## src/rtl/fft_sample_loader.sv

```systemverilog
// fft_sample_loader: collects an interleaved byte stream (re, im, re, im, ...)
// into an N-entry complex frame buffer, then streams the frame to a
// downstream FFT with a valid/ready handshake.
//
// Parameters
//   FRAME_LOG2  log2 of samples per frame (N = 2**FRAME_LOG2, N >= 2)
//   DATA_W      width of the input byte and of each real/imag part
// Ports
//   clk, rst_n            clock (rising edge), async active-low reset
//   in_data/in_valid      input byte stream
//   in_ready              high while filling (FILL state)
//   flush                 drop the partial frame (ignored while draining)
//   out_re/out_im         current output sample, read straight from the buffer
//   out_valid/out_ready   output handshake
//   out_last              current sample is the last of the frame
//   frame_count           completed frames, modulo 256
// Configuration
//   LOADER_BITREV_EN      when defined, samples are written at the bit-reversed
//                         index so the frame drains in bit-reversed order.
module fft_sample_loader #(
  parameter int unsigned FRAME_LOG2 = 4,
  parameter int unsigned DATA_W     = 8
) (
  input  logic              clk,
  input  logic              rst_n,
  input  logic [DATA_W-1:0] in_data,
  input  logic              in_valid,
  output logic              in_ready,
  input  logic              flush,
  output logic [DATA_W-1:0] out_re,
  output logic [DATA_W-1:0] out_im,
  output logic              out_valid,
  input  logic              out_ready,
  output logic              out_last,
  output logic [7:0]        frame_count
);

  localparam int unsigned N = 1 << FRAME_LOG2;
  localparam logic [FRAME_LOG2-1:0] LAST_IDX = FRAME_LOG2'(N - 1);

  typedef enum logic {FILL = 1'b0, DRAIN = 1'b1} state_t;

  state_t                state_q, state_d;
  logic [FRAME_LOG2-1:0] wr_idx_q, wr_idx_d;
  logic [FRAME_LOG2-1:0] rd_idx_q, rd_idx_d;
  logic [FRAME_LOG2-1:0] wr_addr;
  logic                  phase_q, phase_d;
  logic [7:0]            frame_count_d;
  logic                  in_ready_d, out_valid_d, out_last_d;
  logic                  hold_en, wr_en;
  logic [DATA_W-1:0]     re_hold_q;
  logic [2*DATA_W-1:0]   mem [N];

`ifdef LOADER_BITREV_EN
  // Bit-reversed write address for in-place radix-2 DIT ordering.
  function automatic logic [FRAME_LOG2-1:0] bitrev(input logic [FRAME_LOG2-1:0] idx);
    logic [FRAME_LOG2-1:0] r;
    for (int unsigned b = 0; b < FRAME_LOG2; b++) begin
      r[b] = idx[FRAME_LOG2-1-b];
    end
    return r;
  endfunction
  assign wr_addr = bitrev(wr_idx_q);
`else
  assign wr_addr = wr_idx_q;
`endif

  // State register plus registered indices and handshake outputs.
  always_ff @(posedge clk or negedge rst_n) begin
    if (!rst_n) begin
      state_q     <= FILL;
      wr_idx_q    <= '0;
      rd_idx_q    <= '0;
      phase_q     <= 1'b0;
      frame_count <= 8'd0;
      in_ready    <= 1'b1;
      out_valid   <= 1'b0;
      out_last    <= 1'b0;
    end else begin
      state_q     <= state_d;
      wr_idx_q    <= wr_idx_d;
      rd_idx_q    <= rd_idx_d;
      phase_q     <= phase_d;
      frame_count <= frame_count_d;
      in_ready    <= in_ready_d;
      out_valid   <= out_valid_d;
      out_last    <= out_last_d;
    end
  end

  // Next-state and datapath control.
  always_comb begin
    state_d       = state_q;
    wr_idx_d      = wr_idx_q;
    rd_idx_d      = rd_idx_q;
    phase_d       = phase_q;
    frame_count_d = frame_count;
    hold_en       = 1'b0;
    wr_en         = 1'b0;
    case (state_q)
      FILL: begin
        if (flush) begin
          wr_idx_d = '0;
          phase_d  = 1'b0;
        end else if (in_valid) begin
          if (!phase_q) begin
            hold_en = 1'b1;
            phase_d = 1'b1;
          end else begin
            wr_en   = 1'b1;
            phase_d = 1'b0;
            if (wr_idx_q == LAST_IDX) begin
              wr_idx_d = '0;
              state_d  = DRAIN;
            end else begin
              wr_idx_d = wr_idx_q + FRAME_LOG2'(1);
            end
          end
        end
      end
      DRAIN: begin
        if (out_ready) begin
          if (rd_idx_q == LAST_IDX) begin
            rd_idx_d      = '0;
            state_d       = FILL;
            frame_count_d = frame_count + 8'd1;
          end else begin
            rd_idx_d = rd_idx_q + FRAME_LOG2'(1);
          end
        end
      end
      default: state_d = FILL;
    endcase
    in_ready_d  = (state_d == FILL);
    out_valid_d = (state_d == DRAIN);
    out_last_d  = (state_d == DRAIN) && (rd_idx_d == LAST_IDX);
  end

  // Holding register for the real part of the pending pair.
  always_ff @(posedge clk or negedge rst_n) begin
    if (!rst_n) begin
      re_hold_q <= '0;
    end else if (hold_en) begin
      re_hold_q <= in_data;
    end
  end

  // Frame buffer: contents are intentionally not reset.
  always_ff @(posedge clk) begin
    if (wr_en) begin
      mem[wr_addr] <= {re_hold_q, in_data};
    end
  end

  assign out_re = mem[rd_idx_q][2*DATA_W-1:DATA_W];
  assign out_im = mem[rd_idx_q][DATA_W-1:0];

endmodule

```

## config.mk

```make
export PLATFORM = asap7
export DESIGN_NAME = fft_sample_loader
export DESIGN_NICKNAME = d
export VERILOG_FILES = /design/src/rtl/fft_sample_loader.sv
export SDC_FILE = /design/constraint.sdc
export NUM_CORES = 1
export LEC_CHECK = 0
export ABC_AREA = 1
export BUFFER_PORTS_ARGS = -buffer_cell BUFx2_ASAP7_75t_R
export CORE_AREA = 3 3 22.6 27.7
export CORNER = TC
export DETAILED_ROUTE_END_ITERATION = 6
export DIE_AREA = 0 0 25.6 30.7
export HOLD_SLACK_MARGIN = 6.0
export PLACE_DENSITY = 0.68
export SKIP_LAST_GASP = 1
export SLEW_MARGIN = 20
export SYNTH_ARGS = -nofsm -noshare
export SYNTH_HDL_FRONTEND = slang
export SYNTH_SLANG_ARGS = --single-unit
```

## constraint.sdc

```tcl
# times in ps, capacitances in fF
create_clock -name clk -period 350 [get_ports clk]
set_input_delay 70 -clock clk [delete_from_list [all_inputs] [get_ports clk]]
set_output_delay 70 -clock clk [all_outputs]
set_load 5 [all_outputs]
```

# Word-level counts from Yosys, hierarchy flattened

Memory sizes are Yosys's and may differ from the RTL's.
Index checks and enable logic that the tools add are counted.

Flip-flop bits (word level): 28
Bits in writable memories: 256
Bits of input ports: 13
Memories kept: 1

Memory list:

| name | depth | bits a word | rd ports | clocked after memory_dff | wr ports | line | RTL |
|---|---|---|---|---|---|---|---|
| mem  | 16    | 16          | 1        | 0                        | 1        | 52   | `logic [2*DATA_W-1:0] mem [N];` |

Add/subtract/negate cells: 3
Equal/unequal tests: 3
Multiplexer cells: 26
Bitwise operators: 2
Reductions and logical operators: 6

Operator list:

| kind                                         | count |
|---|---|
| two-way mux 4 bit                            | 7 |
| two-way mux 1 bit                            | 18 |
| == test 4 bit (second input constant)        | 3 |
| adder 4 x 1 -> 4 bit (second input constant) | 2 |
| adder 8 x 1 -> 8 bit (second input constant) | 1 |
| AND reduction 3 bit                          | 2 |
| nonzero test 2 bit                           | 2 |
| inverter 1 bit                               | 2 |
| one-hot mux 1 bit (2 select lines)           | 1 |
| AND reduction 2 bit                          | 1 |
| logical AND 1 bit                            | 1 |

# Longest topological paths before layout

Gate-level depths: netlist (run 1).

Word-level depth: 7
Depth in mapped cells: 8
Mapped depth without buffers: 8

# Least setup slack after synthesis (run 1)

No wires, ideal clock.

Path kind: register to output
From: register rd_idx_q[2]
To: output port out_re[4]
Arrival time: 237.4 ps
Data required time: 280.0 ps
Setup slack: 42.6 ps
Stages on the path, launching flop included: 8
Buffers on the path: 2
Cell sequence: DFFASRHQNx1 INVx2 OR2x2 BUFx3 BUFx3 AOI21x1 NOR2x1 OAI21x1

Cells in the longest elaborated chain, start to end: 1

Ends and longest elaborated chain:

| what                   | line | RTL |
|---|---|---|
| start, declared        | 45   | `logic [FRAME_LOG2-1:0] rd_idx_q, rd_idx_d;` |
| start signal, assigned | 82   | `rd_idx_q <= rd_idx_d;` |
| memory (16 x 16 bit)   | --   |  |
| end, declared          | 30   | `output logic [DATA_W-1:0] out_re,` |

No other way between the ends.

# Worst setup path after layout (run 1)

From: register rd_idx_q[0]
To: output port out_re[5]

The elaborated chain is that of the path after synthesis.

==> impl_metrics.py, run 1 <==
metrics = {
    "min_path": {
        "min_to": "re_hold_q[1]",
        "hp-start": "in_data[1]",
        "hp-class": "in2reg",
        "whs_path_depth": 2,
    },
    "floorplan": {
        "row_count": 90,
        "core-area_um2": 475,
        "start_util_pct": 49.9,
        "die_h_um": 30.7,
        "die_w_um": 25.6,
        "io_pins": 40,
        "die-area_um2": 786,
    },
    "routing": {
        "drt_iter0_markers": 255,
        "dr.pass1.iters": 4,
        "routed_wirelength_um": 5270,
        "viasPerCell": 7.47,
        "routedWlPerCell_um": 2.56,
        "drcViolationCount": 0,
        "drt.antenna.violating_nets": 0,
        "dr_total_vias": 15400,
    },
    "clock_tree": {
        "cts_buffers": 17,
        "ctsLongestPathBuffers": 3,
        "ctsRootBufferMaster": "BUFx8",
        "cts_tree": "built",
        "htree_levels": 1,
        "clkTransAtPathRegs_ps": 17,
        "clk_latency_ps": 88,
        "cts.sinks": 284,
    },
    "sta": {
        "hold_viol": 0,
        "period_share_pct": 121,
        "tns_ps": -1077,
        "setup_viol": 16,
        "finalMaxSlewViolations": 0,
        "slew_headroom_pct": 42.6,
        "min_period_ps": 424,
        "worst_slew_pin_slew_ps": 184,
        "rsz0062_at_grt": "true",
        "setup_ws_ps": -74.0,
        "fin_skew_ps": 7.97,
        "fmax_mhz": 2360,
    },
    "finish": {
        "synthToLayoutAreaGrowth_pct": 6.27,
        "num_antenna_cells": 0,
        "drive_gt1_share_pct": 20.1,
        "final_cells": 2059,
        "layout.nets": 1881,
        "utilization_pct": 53.0,
        "fillers": 2441,
    },
    "grt": {
        "grt_use_total_pct": 7.92,
        "grt_pass1_vias": 14200,
        "overflow": 0,
        "grt_use_m3_pct": 18.2,
        "grt_first_pass_wirelength_um": 7910,
        "busiest_layer": "M3",
        "use_m4_pct": 1.46,
        "grt_max_degree": 65,
        "use_m2_pct": 16.4,
    },
    "critical_path": {
        "r2r-start": "wr_addr[2]",
        "r2r_setup_slack_ps": 19,
        "worstSetupPathType": "reg2out",
        "cp-end-kind": "primary output",
        "critPathTopFamily": "buffers and inverters",
        "reg2reg_depth": 6,
        "r2r-end": "mem[5][9]",
        "max_stage_delay_ps": 61,
        "crit_arrival_ps": 354,
        "cp_max_fo": 26,
        "cp_slowest_cell": "DFFASRHQNx1",
        "critPathLaunchType": "flip-flop",
        "worstPathRequired_ps": 280,
        "crit_chain": "BUFx10 -> BUFx3 -> BUFx16f -> OA21x2 -> OA21x2 -> OAI21x1 -> OAI21x1 -> BUFx3",
        "worst-path-buf-inv": 4,
    },
    "yosys": {
        "synth.area.top_cells": "DFFHQNx1 (32%), OAI21x1 (13%), NAND2x1 (6.8%), NOR2x1 (6.6%), AO21x1 (5.3%)",
        "synth_area_leader_cell": "DFFHQNx1",
        "netlist_area_um2": 237,
        "ys.flop_type": "DFFHQNx1",
        "yosysMostFrequentCell": "OAI21x1",
        "async_reset_ff_share_pct": 9.86,
        "syn_area_per_cell_um2": 0.128,
        "yosys.area.top_type_share_pct": 31.5,
        "synthCells": 1848,
        "ys_ff_latch": 284,
        "synth.distinct_cells": 30,
        "ys_seq_area_share_pct": 36.0,
        "synth_warnings": 1,
        "ys_top_cells_by_count": "OAI21x1 (268), DFFHQNx1 (256), INVx1 (215)",
    },
    "pwr": {
        "power_density_nw_per_um2": 16100,
        "ir_drop_uv": 6310,
        "power.total_w": 0.00405,
        "p_leak_nw": 237,
    },
    "placed_design": {
        "dp_hpwl_um": 3160,
        "place_ws_ps": -4.96,
        "gp_congestion": 0.562,
        "dp_cells": 1994,
        "io_buffers": 39,
    },
    "status": {
        "status": "complete, but fails checks",
        "violations": "negative setup slack",
    },
    "flow_run": {
        "cap_violations": 0,
    },
}
## final cells by class
type                    count  area (µm²)  share of cell area [%]
clock buffers              25        6.44                    2.56
clock inverters             5       0.729                   0.290
inverters                 228        10.3                    4.09
multi-input cells        1172         125                    49.5
flip-flops and latches    284        85.3                    33.9
well taps                 180        5.25                    2.09
tie cells                  28        1.22                   0.487
repair buffers            136        17.9                    7.09
repair inverters            1       0.146                  0.0579
## layout by cell type (no fill, tap or decap)
cell	n
AND4x2	1
BUFx12f	10
OAI21x1	268
NOR2x1	175
BUFx16f	19
INVx1	215
NOR2x2	57
NAND2x1	181
INVx3	5
BUFx2	32
OR3x1	73
BUFx10	9
AO21x1	143
DFFASRHQNx1	28
XOR2x2	7
INVx4	1
BUFx6f	27
OA21x2	75
AOI21x1	107
BUFx8	4
OR2x4	1
BUFx24	4
INVx2	9
BUFx4	1
DFFHQNx1	256
NAND3x1	4
AND2x2	5
BUFx3	51
TIEHIx1	28
CKINVDCx10	1
BUFx4f	4
AND3x1	22
AND3x4	46
INVx8	3
NAND2x2	6
NOR3x1	1
## where the power goes
part	switching, W	internal, W	leakage, nW
clock	0.000358	0.000394	10.6
combinational	0.00120	0.000844	166
sequential	0.000132	0.00112	60.5
total	0.00169	0.00235	237
## worst register-to-register path: stages (launching register included)
cell and delay [ps]:
DFFASRHQNx1 92, INVx2 28, NAND2x2 22, INVx2 12
BUFx6f 26, AND3x4 125, NOR2x2 10
## repair_timing
action,CTS,global route
gates cloned,14,4
setup endpoints to repair,16,16
hold endpoints to repair,28,0
pin swaps,9,11
resized for setup,64,14
hold buffers,7,0
setup buffers,9,1
## stage by stage
stage          area (µm²)  hold WS, ps
2_1_floorplan         238         43.3
3_3_place_gp          237         60.4
3_5_place_dp          237         61.0
4_1_cts               250         7.37
5_1_grt               252         7.05
6_report              252         10.5
## kinds of logic (layout without fill, tap and decap cells)
family                 after synthesis  count (layout)  synth area share, %
flip-flops                         284             284                 36.0
AND/OR/NAND/NOR                    572             572                 25.0
buffers and inverters              391             395                 11.6
other                                1              28               0.0185
AO/OA/AOI/OAI                      593             593                 27.0
XOR/XNOR                             7               7                0.474
## layer usage
metal  wire length, µm  part of all wire, %
M2                1800                   34
M3                2840                   54
M4                 448                  8.5
M5                 175                  3.3
M6                   0                    0
M7                   0                    0
## how the worst max path moves through the flow
stage / startpoint / endpoint / slack [ps] / depth (start not counted)
2_1_floorplan: rd_idx_q[2] / out_re[4] / 43 / 7
3_3_place_gp: rd_idx_q[0] / out_re[5] / -2 / 7
3_5_place_dp: rd_idx_q[0] / out_im[7] / -5 / 7
4_1_cts: rd_idx_q[0] / out_im[7] / -67 / 8
5_1_grt: rd_idx_q[0] / out_im[7] / -80 / 9
6_report: rd_idx_q[0] / out_re[5] / -74 / 8
## registers in the layout (all words and copies together) (netlist names)
register     count
out_last         1
re_hold_q        8
wr_addr          4
rd_idx_q         4
phase_q          1
frame_count      8
mem            256
state_q          1
in_ready         1
No activity file was read; power rests on OpenSTA's default activity.
==> run 2, diff against run 1 <==
Clock period 350 ps to 535 ps, I/O delays scaled along.
==> run 2 against run 1 <==
The flow now finishes without violations. Total power is 39% lower. Global-route usage fell by 0.20 points. Final cell count shrank 2.6%. Largest cell class unchanged. Clock power decreased by 39%. Critical path type unchanged. Design area down 3.6%.
==> impl_metrics.py, run 2 (same netlist as run 1, synthesis figures left out) <==
metrics = {
    "min_path": {
        "hp-class": "in2async",
    },
    "floorplan": {
        "die_h_um": 30.7,
        "core-area_um2": 475,
        "die-area_um2": 786,
        "start_util_pct": 49.9,
        "io_pins": 40,
        "die_w_um": 25.6,
        "row_count": 90,
    },
    "clock_tree": {
        "cts_buffers": 16,
        "clkTransAtPathRegs_ps": 21,
        "htree_levels": 1,
        "cts-hold-fix-buffers": 0,
        "ctsRootBufferMaster": "BUFx8",
        "clk_latency_ps": 86,
        "cts.sinks": 284,
        "ctsLongestPathBuffers": 3,
        "cts_tree": "built",
    },
    "finish": {
        "final_cells": 2005,
        "final_common_cell": "OAI21x1",
        "drive_gt1_share_pct": 17.8,
        "final_area_um2": 243,
        "num_antenna_cells": 0,
        "synthToLayoutAreaGrowth_pct": 2.41,
        "largestRegisters": "mem (256), frame_count (8), re_hold_q (8)",
        "largest_register_ffs": 256,
        "final_cell_mix": "OAI21x1 (268), DFFHQNx1 (256), INVx1 (215)",
        "registers.top_by_ff_count": "mem",
        "layout.nets": 1828,
    },
    "sta": {
        "setup_ws_ps": 21.2,
        "fin_skew_ps": 6.96,
        "fmax_mhz": 1950,
        "worst_slew_pin_slew_ps": 247,
        "min_period_ps": 514,
        "period_share_pct": 96.0,
        "finalMaxSlewViolations": 0,
        "hold_viol": 0,
        "fin_hold_ws_ps": 31.9,
        "setup_viol": 0,
        "rsz0062_at_grt": "true",
        "slew_headroom_pct": 22.7,
    },
    "routing": {
        "wl_m3_um": 2810,
        "dr.pass1.iters": 4,
        "drt.antenna.violating_nets": 0,
        "viasPerCell": 7.58,
        "dr_total_vias": 15200,
        "routed_wirelength_um": 5260,
        "drt_iter0_markers": 217,
        "wl_m4_um": 471,
        "drcViolationCount": 0,
        "wl_m2_um": 1860,
        "routedWlPerCell_um": 2.62,
    },
    "grt": {
        "grt_first_pass_wirelength_um": 7720,
        "grt_max_degree": 146,
        "grt_use_total_pct": 7.73,
        "grt_pass1_vias": 13400,
        "overflow": 0,
    },
    "placed_design": {
        "io_buffers": 39,
        "dp_hpwl_um": 3240,
        "gp_congestion": 0.573,
        "place_ws_ps": 103,
        "dp_cells": 1962,
        "place_area_um2": 233,
    },
    "pwr": {
        "p_leak_nw": 221,
        "power.total_w": 0.00248,
        "ir_drop_uv": 4590,
        "power_density_nw_per_um2": 10200,
    },
    "critical_path": {
        "worstSetupPathType": "reg2out",
        "crit_arrival_ps": 407,
        "worstPathRequired_ps": 428,
        "cp_max_fo": 17,
        "critPathLaunchType": "flip-flop",
        "cp-end-kind": "primary output",
    },
    "status": {
        "status": "complete, no violations",
    },
    "flow_run": {
        "cap_violations": 0,
    },
}
==> run 2: cell types whose count changed in the layout (fill, tap and decap cells not counted), sizes merged <==
cell	previous run	this run
INV	233	229
BUF	161	112
CKINVDC	1	0
==> run 2: stage by stage <==
step	TNS (ps)	util (%)
2_1_floorplan	0	-
3_3_place_gp	0	49.0
3_5_place_dp	0	49.0
4_1_cts	0	50.3
5_1_grt	-1.37	51.1
6_report	0	51.1
==> run 2: critical path, cell delays in order, from the launching register on <==
cell and delay, ps:
DFFASRHQNx1 81, BUFx10 40, BUFx24 29, BUFx16f 36, NOR2x2 13, OAI21x1 10, AOI21x1 19, NOR2x1 24
OAI21x1 14, BUFx3 27
==> run 2: final timing paths <==
kind                                   to  cells after the start   startpoint  slack (ps)
hold reg to reg                mem[3][15]                      3   mem[3][15]          61
min in group clk             re_hold_q[4]                      2   in_data[4]          43
setup reg to reg               mem[3][13]                      6      state_q         154
setup / recovery                out_re[6]                      9  rd_idx_q[0]          21
max in group asynchronous        in_ready                      1        rst_n         426
hold / removal             frame_count[7]                      1        rst_n          32
==> run 2: final cells by class <==
type / count / area (µm²)
clock buffers: 27 / 6.07
clock inverters: 1 / 0.117
fillers: 2445 / 232
inverters: 228 / 10.2
multi-input cells: 1172 / 124
flip-flops and latches: 284 / 85.3
well taps: 180 / 5.25
tie cells: 28 / 1.22
repair buffers: 85 / 9.93
==> run 2: where the power goes <==
group,switching [W],leakage (nW),internal (W)
clock,0.000223,9.26,0.000232
combinational,0.000734,151,0.000457
sequential,0.000103,60.5,0.000730
total,0.00106,221,0.00142
==> run 2: layer usage <==
| metal | GRT usage (%) | up-vias | share of wire (%) |
|---|---|---|---|
| M7 | 0 | - | 0 |
| M6 | 0 | 2 | 0 |
| M5 | 1.32 | 2 | 2.4 |
| M4 | 1.34 | 72 | 8.9 |
| M3 | 17.4 | 764 | 53 |
| M2 | 16.8 | 8544 | 35 |
| M1 | - | 5807 | - |
==> run 2: timing repair <==
action / in CTS / in global routing
setup endpoints to repair: 0 / 14
gates resized for setup: 0 / 15
setup buffers: 0 / 5
